`config.mk`:
```
export PLATFORM = asap7
export DESIGN_NAME = detector_shift
export DESIGN_NICKNAME = d
export VERILOG_FILES = /design/src/rtl/detector_pkg.sv /design/src/rtl/detector_window.sv /design/src/rtl/detector_shift.sv
export SDC_FILE = /design/constraint.sdc
export NUM_CORES = 1
export LEC_CHECK = 0
export ABC_AREA = 1
export BUFFER_PORTS_ARGS = -buffer_cell BUFx2_ASAP7_75t_R
export CORE_AREA = 2.5 2.5 6.6 6.8
export CORNER = TC
export CTS_BUF_LIST = BUFx4_ASAP7_75t_R
export DETAILED_ROUTE_END_ITERATION = 7
export DIE_AREA = 0 0 9.1 9.3
export PLACE_DENSITY_LB_ADDON = 0.12
export SYNTH_ARGS = -nofsm -noshare
export SYNTH_HDL_FRONTEND = slang
export SYNTH_SLANG_ARGS = --single-unit
```
`constraint.sdc`:
```
# times in ps, capacitances in fF
create_clock -name clk -period 160 [get_ports clk]
set_input_delay 16 -clock clk [delete_from_list [all_inputs] [get_ports clk]]
set_output_delay 16 -clock clk [all_outputs]
set_load 0.5 [all_outputs]
```
`src/rtl/detector_pkg.sv`:
```
// Shared constants and helpers for the serial pattern detector.
// The detector_shift header describes the optional DETECT_COUNT_EN counter.
package detector_pkg;
    localparam int COUNT_W = 8;

    // Increment that stops at all-ones instead of wrapping to zero.
    function automatic logic [COUNT_W-1:0] sat_inc(input logic [COUNT_W-1:0] v);
        return (v == '1) ? v : v + COUNT_W'(1);
    endfunction
endpackage

```
`src/rtl/detector_window.sv`:
```
// History window: the PAT_W-bit shift register plus a fill counter that saturates at PAT_W.
// o_*_nxt expose the state that the next edge will load, so the parent can register its compare result.
module detector_window
    import detector_pkg::*;
#(
    parameter int PAT_W  = 4,
    parameter int FILL_W = $clog2(PAT_W + 1)
) (
    input  logic              clk,
    input  logic              reset,
    input  logic              din_bit,
    input  logic              i_restart,
    output logic [PAT_W-1:0]  o_shift_nxt,
    output logic [FILL_W-1:0] o_fill_nxt
);
    logic [PAT_W-1:0]  r_shift;
    logic [FILL_W-1:0] r_fill;
    logic [PAT_W-1:0]  w_shift_base;
    logic [FILL_W-1:0] w_fill_base;

    // On restart the new bit goes into an empty window, so no bit of the
    // previous match can be reused.
    always_comb begin
        w_shift_base = i_restart ? '0 : r_shift;
        w_fill_base  = i_restart ? '0 : r_fill;
        o_shift_nxt  = {w_shift_base[PAT_W-2:0], din_bit};
        o_fill_nxt   = (w_fill_base == FILL_W'(PAT_W)) ? w_fill_base
                                                       : w_fill_base + FILL_W'(1);
    end

    always_ff @(posedge clk) begin
        if (!reset) begin
            r_shift <= '0;
            r_fill  <= '0;
        end else begin
            r_shift <= o_shift_nxt;
            r_fill  <= o_fill_nxt;
        end
    end
endmodule

```
`src/rtl/detector_shift.sv`:
```
// Serial bit-stream pattern detector with a registered, one-cycle detect pulse.
// Optional macro DETECT_COUNT_EN adds a saturating match_count output.
module detector_shift
    import detector_pkg::*;
#(
    parameter int               PAT_W   = 4,
    parameter logic [PAT_W-1:0] PATTERN = 4'b1011,
    parameter bit               OVERLAP = 1'b1
) (
    input  logic               clk,
    input  logic               reset,
    input  logic               din_bit,
`ifdef DETECT_COUNT_EN
    output logic [COUNT_W-1:0] match_count,
`endif
    output logic               detect_out
);
    localparam int FILL_W = $clog2(PAT_W + 1);

    logic [PAT_W-1:0]  w_shift_nxt;
    logic [FILL_W-1:0] w_fill_nxt;
    logic              w_match_nxt;
    logic              w_restart;
    logic              r_detect;

    // r_detect equals the match of the current window, so it is the restart
    // condition when overlapping matches are not allowed.
    assign w_restart = !OVERLAP && r_detect;

    detector_window #(.PAT_W(PAT_W), .FILL_W(FILL_W)) u_window (
        .clk         (clk),
        .reset       (reset),
        .din_bit     (din_bit),
        .i_restart   (w_restart),
        .o_shift_nxt (w_shift_nxt),
        .o_fill_nxt  (w_fill_nxt)
    );

    assign w_match_nxt = (w_fill_nxt == FILL_W'(PAT_W)) && (w_shift_nxt == PATTERN);

    always_ff @(posedge clk) begin
        if (!reset) r_detect <= 1'b0;
        else        r_detect <= w_match_nxt;
    end

    assign detect_out = r_detect;

`ifdef DETECT_COUNT_EN
    logic [COUNT_W-1:0] r_count;

    always_ff @(posedge clk) begin
        if (!reset)        r_count <= '0;
        else if (r_detect) r_count <= sat_inc(r_count);
    end

    assign match_count = r_count;
`endif
endmodule

```
# Yosys cells after proc, flatten, opt, wreduce, memory -nomap -nowiden
# Cells that the tools add are included.
# totals
in_bits	3
mem_count	0
latch_bits	0
out_inout_bits	1
wordCells	9
ramBits	0
mem_bits_ro	0
ff_bits	7
# op_classes
shifts	0
mul	0
reduce_logical	1
bitwise	0
magnitude_cmp	0
n_eq_ne	3
add_sub_neg	1
div	0
muxes	1
# op_table
operator	count
3-bit equality test, second input constant	2
4-bit equality test, second input constant	1
3-bit by 1-bit adder with 3-bit output, second input constant	1
3-bit two-way mux	1
1-bit logical AND	1

# Logic depth before layout (Yosys ltp)
# Gate-level depths: netlist (run 1).
# depth
ltp_word	4
mapped_depth	4

# Hierarchy
# From an unflattened synthesis (run 1), not the netlist that was laid out.
# hier_totals
cells_unflattened	43
hier_area_um2	5.963
# modules_own_cells
mod	instances	area_per_inst_um2	cells_each
detector_window	1	4.564	32
detector_shift	1	1.400	11

# Least setup slack after synthesis (run 1)
# Ideal clock, no wire load.
# synth_path
kind	reg2reg
start	register u_window.r_fill[0]
end	register r_detect (netlist: detect_out)
synth_period_minus_slack_ps	142.2
path_stages_with_launch	5
setup_time_ps	20.2
t_arrival_ps	121.9
path_slack_ps	17.8
path_cell_list	DFFHQNx1 > NAND2x2 > NOR2x1 > NOR2x1 > NOR2x2
# synth_via
elab_chain_cells	4
word_cells_on_any_way	5
# synth_rtl
item	line	source
start: declaration	detector_window.sv:17	logic [FILL_W-1:0] r_fill;
start signal: assignment	detector_window.sv:37	r_fill <= o_fill_nxt;
3-bit by 1-bit adder with 3-bit output or 3-bit equality test (tied branches)	detector_window.sv:28, detector_window.sv:27	
3-bit two-way mux (*)	detector_window.sv:27	o_fill_nxt = (w_fill_base == FILL_W'(PAT_W)) ? w_fill_base
3-bit equality test (*)	detector_shift.sv:39	assign w_match_nxt = (w_fill_nxt == FILL_W'(PAT_W)) && (w_shift_nxt == PATTERN);
1-bit logical AND (*)	detector_shift.sv:39	
end signal: assignment	detector_shift.sv:43	else r_detect <= w_match_nxt;
end: declaration	detector_shift.sv:24	logic r_detect;
# Every way passes the cells marked *; elsewhere a longest branch is shown, timed or not.
# A chain may end at the register's enable or synchronous reset.

# Final worst setup path (run 1)
# layout_path
start	register u_window.r_fill[1]
end	register r_detect (netlist: detect_out)
# The elaborated chain is that of the path after synthesis.

==> results.toml, run 1 <==
[run_status]
outcome = "finished, final reports clean"

[place]
detailed_place_hpwl_um = 45.3
placed_cells = 62
number_of_buffers_added_on_ports = 3
finalWeightedCongestion = 0.445

[synth]
synth_largest_type_area_fraction = 0.498
syn_area_per_cell_um2 = 0.141
ys_ff_latch = 7
ys_top_cells_by_area = "DFFHQNx1 50%, NOR2x1 8.5%, NOR3x1 7.8%, INVx1 4.3%, INVx2 4.3%"
postSynthCellCount = 29
synth.distinct_cells = 13
post_synthesis_net_count = 32
most_area_hungry_cell_type_in_the_yosys_netlist = "DFFHQNx1"
yosys_warnings = 1
synth-seq-area-share = 0.498
syn-cell-area_um2 = 4.10

[timing]
post-route-min-period_ps = 142
finalSetupViolations = 0
period_share = 0.890
fmax_mhz = 7020
hold_ws_ps = 10.3
timing.max_slew.rel_slack = 0.822
rsz0062_at_grt = "false"
final-hold-violation-count = 0
final_setup_skew_ps = 1.20
worstMarginPinSlew_ps = 57.1
slew_violations = 0
sum_neg_setup_slack_ps = 0

[cells_and_area]
fillerInstances = 83
most_used_cells_in_the_layout_excluding_fill_and_tap_cells = "7 x DFFHQNx1, 6 x BUFx2, 4 x INVx1, 4 x NOR2x1, 4 x BUFx4"
antenna_diode_count = 0
syn2layout_area_growth_pct = 42.0
multi_input_area_um2 = 1.71
layout.core_utilization = 0.355
finish.cell_count_without_fillers = 69
drive_above_1_share = 0.462
mostFrequentLayoutCell = "DFFHQNx1"
area.sequential_um2 = 2.04
num-nets-final = 43

[floorplanning]
die_width_um = 9.10
die_height_um = 9.30
boundaryPins = 4
floorplan_core_area_um2 = 16.4
rows = 15
initial_core_util = 0.250
design.die.area_um2 = 84.6

[critical_path]
max_stage_delay_ps = 69
critPathKind = "flop to flop"
crit_slowest_cell = "DFFHQNx1"
timing.critical_path.required_ps = 201
worstPathCellList = "NAND2x2 > NOR2x1 > NOR2x1 > NOR2x2"
worst-path-max-fanout = 3
critical_path_at_ps = 184
timing.critical_path.to_type = "flop"
worst_path_most_repeated_cell = "NOR2x1"
worst_setup_path_start_kind = "flop"

[detailed_routing]
num_vias = 230
routed_len_inst_um = 0.797
route.detailed.vias_per_inst = 3.33
drt_pre_antenna_iters = 3
wl_m3_um = 20
post-route-drc-count = 0
route.antenna.remaining_nets = 0
wirelength_m2_um = 22
route.m4.wl_um = 8
routed_wl_um = 55
drt_first_iter_violations = 1

[grt]
largest_net_degree_at_the_start_of_global_routing = 5
grt_pass1_wl_um = 96
grt_overflow_total = 0
grt_pass1_vias = 239
gr-usage-all-layers = 0.0105

[clock_network]
clock_pin_slew_of_the_registers_on_the_worst_case_setup_and_hold_paths_ps = 13
cts_inserted_buffers = 3
clkLatencyLatePin_ps = 46
clock_tree.htree_level_count = 1
cts_resized = 0
cts_tree = "done"
cts_root_buffer = "BUFx4"
clk_path_buf_depth = 2
cts.sinks = 7

[power_and_ir_drop]
ir_worst_vdd_v = 0.00332
leakagePower_nw = 4.17
finalPower_mw = 0.136
pwr_density_cell_nw_per_um2 = 23400

[job]
maxCapViolCount = 0

[worst_hold_path]
hold_path_class = "primary input to flop"
-- cell type report --
| class | count | share of cell area |
|---|---|---|
| flip-flops and latches | 7 | 0.351 |
| well taps | 30 | 0.150 |
| repair buffers | 6 | 0.0752 |
| clock buffers | 4 | 0.0702 |
| multi-input cells | 15 | 0.293 |
| inverters | 7 | 0.0602 |
-- cells by family after synthesis --
group,share of synthesized area
buf+inv,0.0854
flops,0.498
simple gates,0.338
compound gates,0.0783
-- state kept, by name, indices dropped and copies added, names as in the netlist --
signal            cells
u_window.r_shift      3
u_window.r_fill       3
detect_out            1
-- worst paths after layout --
check                      start                   to  slack (ps)  depth (start not counted)
max           u_window.r_fill[1]           detect_out          18                          4
min                        reset   u_window.r_fill[1]          10                          3
max reg2reg   u_window.r_fill[1]           detect_out          18                          4
min reg2reg  u_window.r_shift[1]  u_window.r_shift[2]          55                          1
-- what timing repair did --
item                      CTS  global route
hold buffers                3             0
hold endpoints to repair    2             0
setup buffers               0             0
-- power by group --
part           internal (mW)  switching (mW)
Clock                 0.0444          0.0198
Combinational        0.00631         0.00615
Sequential            0.0555         0.00417
Total                  0.106          0.0302
-- cells in the mapped netlist --
cell type and instances:
NAND2x2 1, INVx2 3, NOR2x2 1, INVx1 4
AO21x1 1, NOR2x1 4, AOI21x1 1, NAND2x1 2
AND2x4 1, AND3x2 1, OA211x2 1, NOR3x1 2
DFFHQNx1 7
-- critical path: cells and delay by family, from the launching register on --
family | cells | cell delay, ps
flip-flops | 1 | 69
AND/OR/NAND/NOR | 4 | 68
-- stage by stage --
| step | setup slack, ps | area [µm²] |
|---|---|---|
| 2_1_floorplan | 17.8 | 4.10 |
| 3_5_place_dp | 13.9 | 5.19 |
| 5_1_grt | 11.6 | 5.82 |
| 4_1_cts | 17.2 | 5.82 |
| 6_report | 17.6 | 5.82 |
| 3_3_place_gp | 14.6 | 5.19 |
-- per-layer routing --
| metal | vias to the layer above | global-route usage | share of wire |
|---|---|---|---|
| M2 | 113 | 0.0188 | 0.40 |
| M5 | 0 | 0.00908 | 0.073 |
| M7 | - | 0 | 0 |
| M6 | 0 | 0 | 0 |
| M4 | 5 | 0.0144 | 0.15 |
| M1 | 106 | - | - |
| M3 | 6 | 0.0122 | 0.36 |
No activity file was read; power rests on OpenSTA's default activity.
==> run 2, diff against run 1 <==
Settings changed: ABC_AREA 1 to default.
==> results.toml, run 2 <==
[run_status]
outcome = "finished, final reports clean"

[grt]
grt_pass1_wl_um = 94
largest_net_degree_at_the_start_of_global_routing = 7
grt_overflow_total = 0
gr-usage-all-layers = 0.00998
grt_pass1_vias = 230

[place]
number_of_buffers_added_on_ports = 3
detailed_place_hpwl_um = 43.2
finalWeightedCongestion = 0.433

[job]
maxCapViolCount = 0

[floorplanning]
rows = 15
die_height_um = 9.30
design.die.area_um2 = 84.6
initial_core_util = 0.222
boundaryPins = 4
die_width_um = 9.10
floorplan_core_area_um2 = 16.4

[synth]
dominant_combinational_cell_family_by_area_after_synthesis = "simple AND/OR/NAND/NOR gates"
synth-simple-area-share = 0.236
synth_compound_area_frac = 0.0880
syn-cell-area_um2 = 3.65
synth-seq-area-share = 0.560
ys_ff_latch = 7
postSynthCellCount = 26
yosysMostFrequentCell = "DFFHQNx1"
syn_area_per_cell_um2 = 0.140
most_area_hungry_cell_type_in_the_yosys_netlist = "DFFHQNx1"
synth_adder_area_share = 0
postSynth.topFlopCell = "DFFHQNx1"
synth.distinct_cells = 10
synth_largest_type_area_fraction = 0.560
ys_top_cells_by_area = "DFFHQNx1 56%, AND2x2 9.6%, INVx1 7.2%, OA21x2 5.6%, NOR2x1 4.8%"
async_flop_share = 0
synth_xor_xnor_area_share = 0.0440
yosys_warnings = 1
post_synthesis_net_count = 29
post_synth_most_frequent_cells = "7 x DFFHQNx1, 6 x INVx1, 4 x AND2x2"

[timing]
hold_ws_ps = 12.8
fmax_mhz = 6960
timing.max_slew.rel_slack = 0.870
worstMarginPinSlew_ps = 41.7
finalSetupViolations = 0
final_setup_skew_ps = 1.07
post-route-min-period_ps = 144
slew_violations = 0
sum_neg_setup_slack_ps = 0
rsz0062_at_grt = "false"
period_share = 0.898
final-hold-violation-count = 0

[power_and_ir_drop]
leakagePower_nw = 4.22
ir_worst_vdd_v = 0.00420
pwr_density_cell_nw_per_um2 = 25200

[detailed_routing]
routed_len_inst_um = 0.803
top_layer_used = "M5"
route.m4.wl_um = 8
wl_m3_um = 21
routed_wl_um = 53
wirelength_m2_um = 21
route.antenna.remaining_nets = 0
num_vias = 213
route.detailed.vias_per_inst = 3.23
post-route-drc-count = 0
drt_pre_antenna_iters = 1
drt_first_iter_violations = 0

[cells_and_area]
num-nets-final = 40
fillerInstances = 90
antenna_diode_count = 0
syn2layout_area_growth_pct = 47.2
mostFrequentLayoutCell = "DFFHQNx1"
drive_above_1_share = 0.528
most_used_cells_in_the_layout_excluding_fill_and_tap_cells = "7 x DFFHQNx1, 6 x INVx1, 6 x BUFx2"

[worst_hold_path]
holdPathStages = 3
hold_path_class = "primary input to flop"
hp-start = "reset"

[critical_path]
timing.critical_path.required_ps = 195
critical_path_at_ps = 178
setup.reg_to_reg.worst_slack_ps = 16
max_stage_delay_ps = 64
worstPathCellList = "NOR2x1 > AND2x2 > OA21x2"
worst-path-buf-inv = 0
worstRegToRegCells = 3
worst_setup_startpoint = "u_window.r_fill[1]"
crit_slowest_cell = "DFFHQNx1"
critPathKind = "flop to flop"
timing.critical_path.to_type = "flop"
r2r_start = "u_window.r_fill[1]"
worst_setup_path_start_kind = "flop"
critical-path-top-delay-family = "flip-flops"
worst-path-max-fanout = 4
critical_path_depth = 3

[clock_network]
cts_resized = 0
cts_inserted_buffers = 3
clock_pin_slew_of_the_registers_on_the_worst_case_setup_and_hold_paths_ps = 13
cts_tree = "done"
cts_root_buffer = "BUFx4"
cts.sinks = 7
clkLatencyLatePin_ps = 46
post_cts.repair.setup_buffers = 0
clock_tree.htree_level_count = 1
clk_path_buf_depth = 2
[run 2: kinds of logic (layout without fill, tap and decap cells)]
group	after synthesis	in the layout
AO/OA/AOI/OAI	3	3
XOR/XNOR	1	1
buffers and inverters	6	16
flip-flops	7	7
AND/OR/NAND/NOR	9	9
[run 2: worst register-to-register path, stage by stage, from the launching register on]
cell	delay (ps)
DFFHQNx1	64
NOR2x1	22
AND2x2	26
OA21x2	21
[run 2: through the flow]
step,instances,power [mW],util,cell area [µm²],worst slack [ps]
6_report,66,0.135,0.327,5.37,16.3
3_3_place_gp,59,0.0720,0.289,4.74,14.6
3_5_place_dp,59,0.0722,0.289,4.74,13.4
5_1_grt,66,0.140,0.327,5.37,10.5
2_1_floorplan,26,0.0699,-,3.65,18.6
4_1_cts,66,0.136,0.327,5.37,16.2
[run 2: path summary, 6_finish.rpt]
check                              to
setup / recovery   u_window.r_fill[2]
hold / removal     u_window.r_fill[2]
setup reg to reg   u_window.r_fill[2]
hold reg to reg   u_window.r_shift[1]
[run 2: layout make-up]
cell class | count | area [µm²] | area share
clock buffers | 4 | 0.408 | 0.0761
inverters | 6 | 0.262 | 0.0489
multi-input cells | 13 | 1.34 | 0.250
flip-flops and latches | 7 | 2.04 | 0.380
well taps | 30 | 0.875 | 0.163
repair buffers | 6 | 0.437 | 0.0815
[run 2: power by group]
part           leakage (nW)  switching (mW)  internal [mW]
Sequential             1.57         0.00334         0.0565
Clock                 0.477          0.0187         0.0443
Combinational          2.18         0.00407        0.00811
[run 2: what timing repair did]
item,4_1_cts,5_1_grt
endpoints found under the hold margin,5,0
setup endpoints to repair,0,0
hold buffers,3,0
[run 2: per-layer routing]
metal | vias to the layer above | GRT usage
M1 | 98 | -
M2 | 100 | 0.0162
M3 | 11 | 0.0150
M4 | 4 | 0.0154
M5 | 0 | 0.00430
M6 | 0 | 0
M7 | - | 0
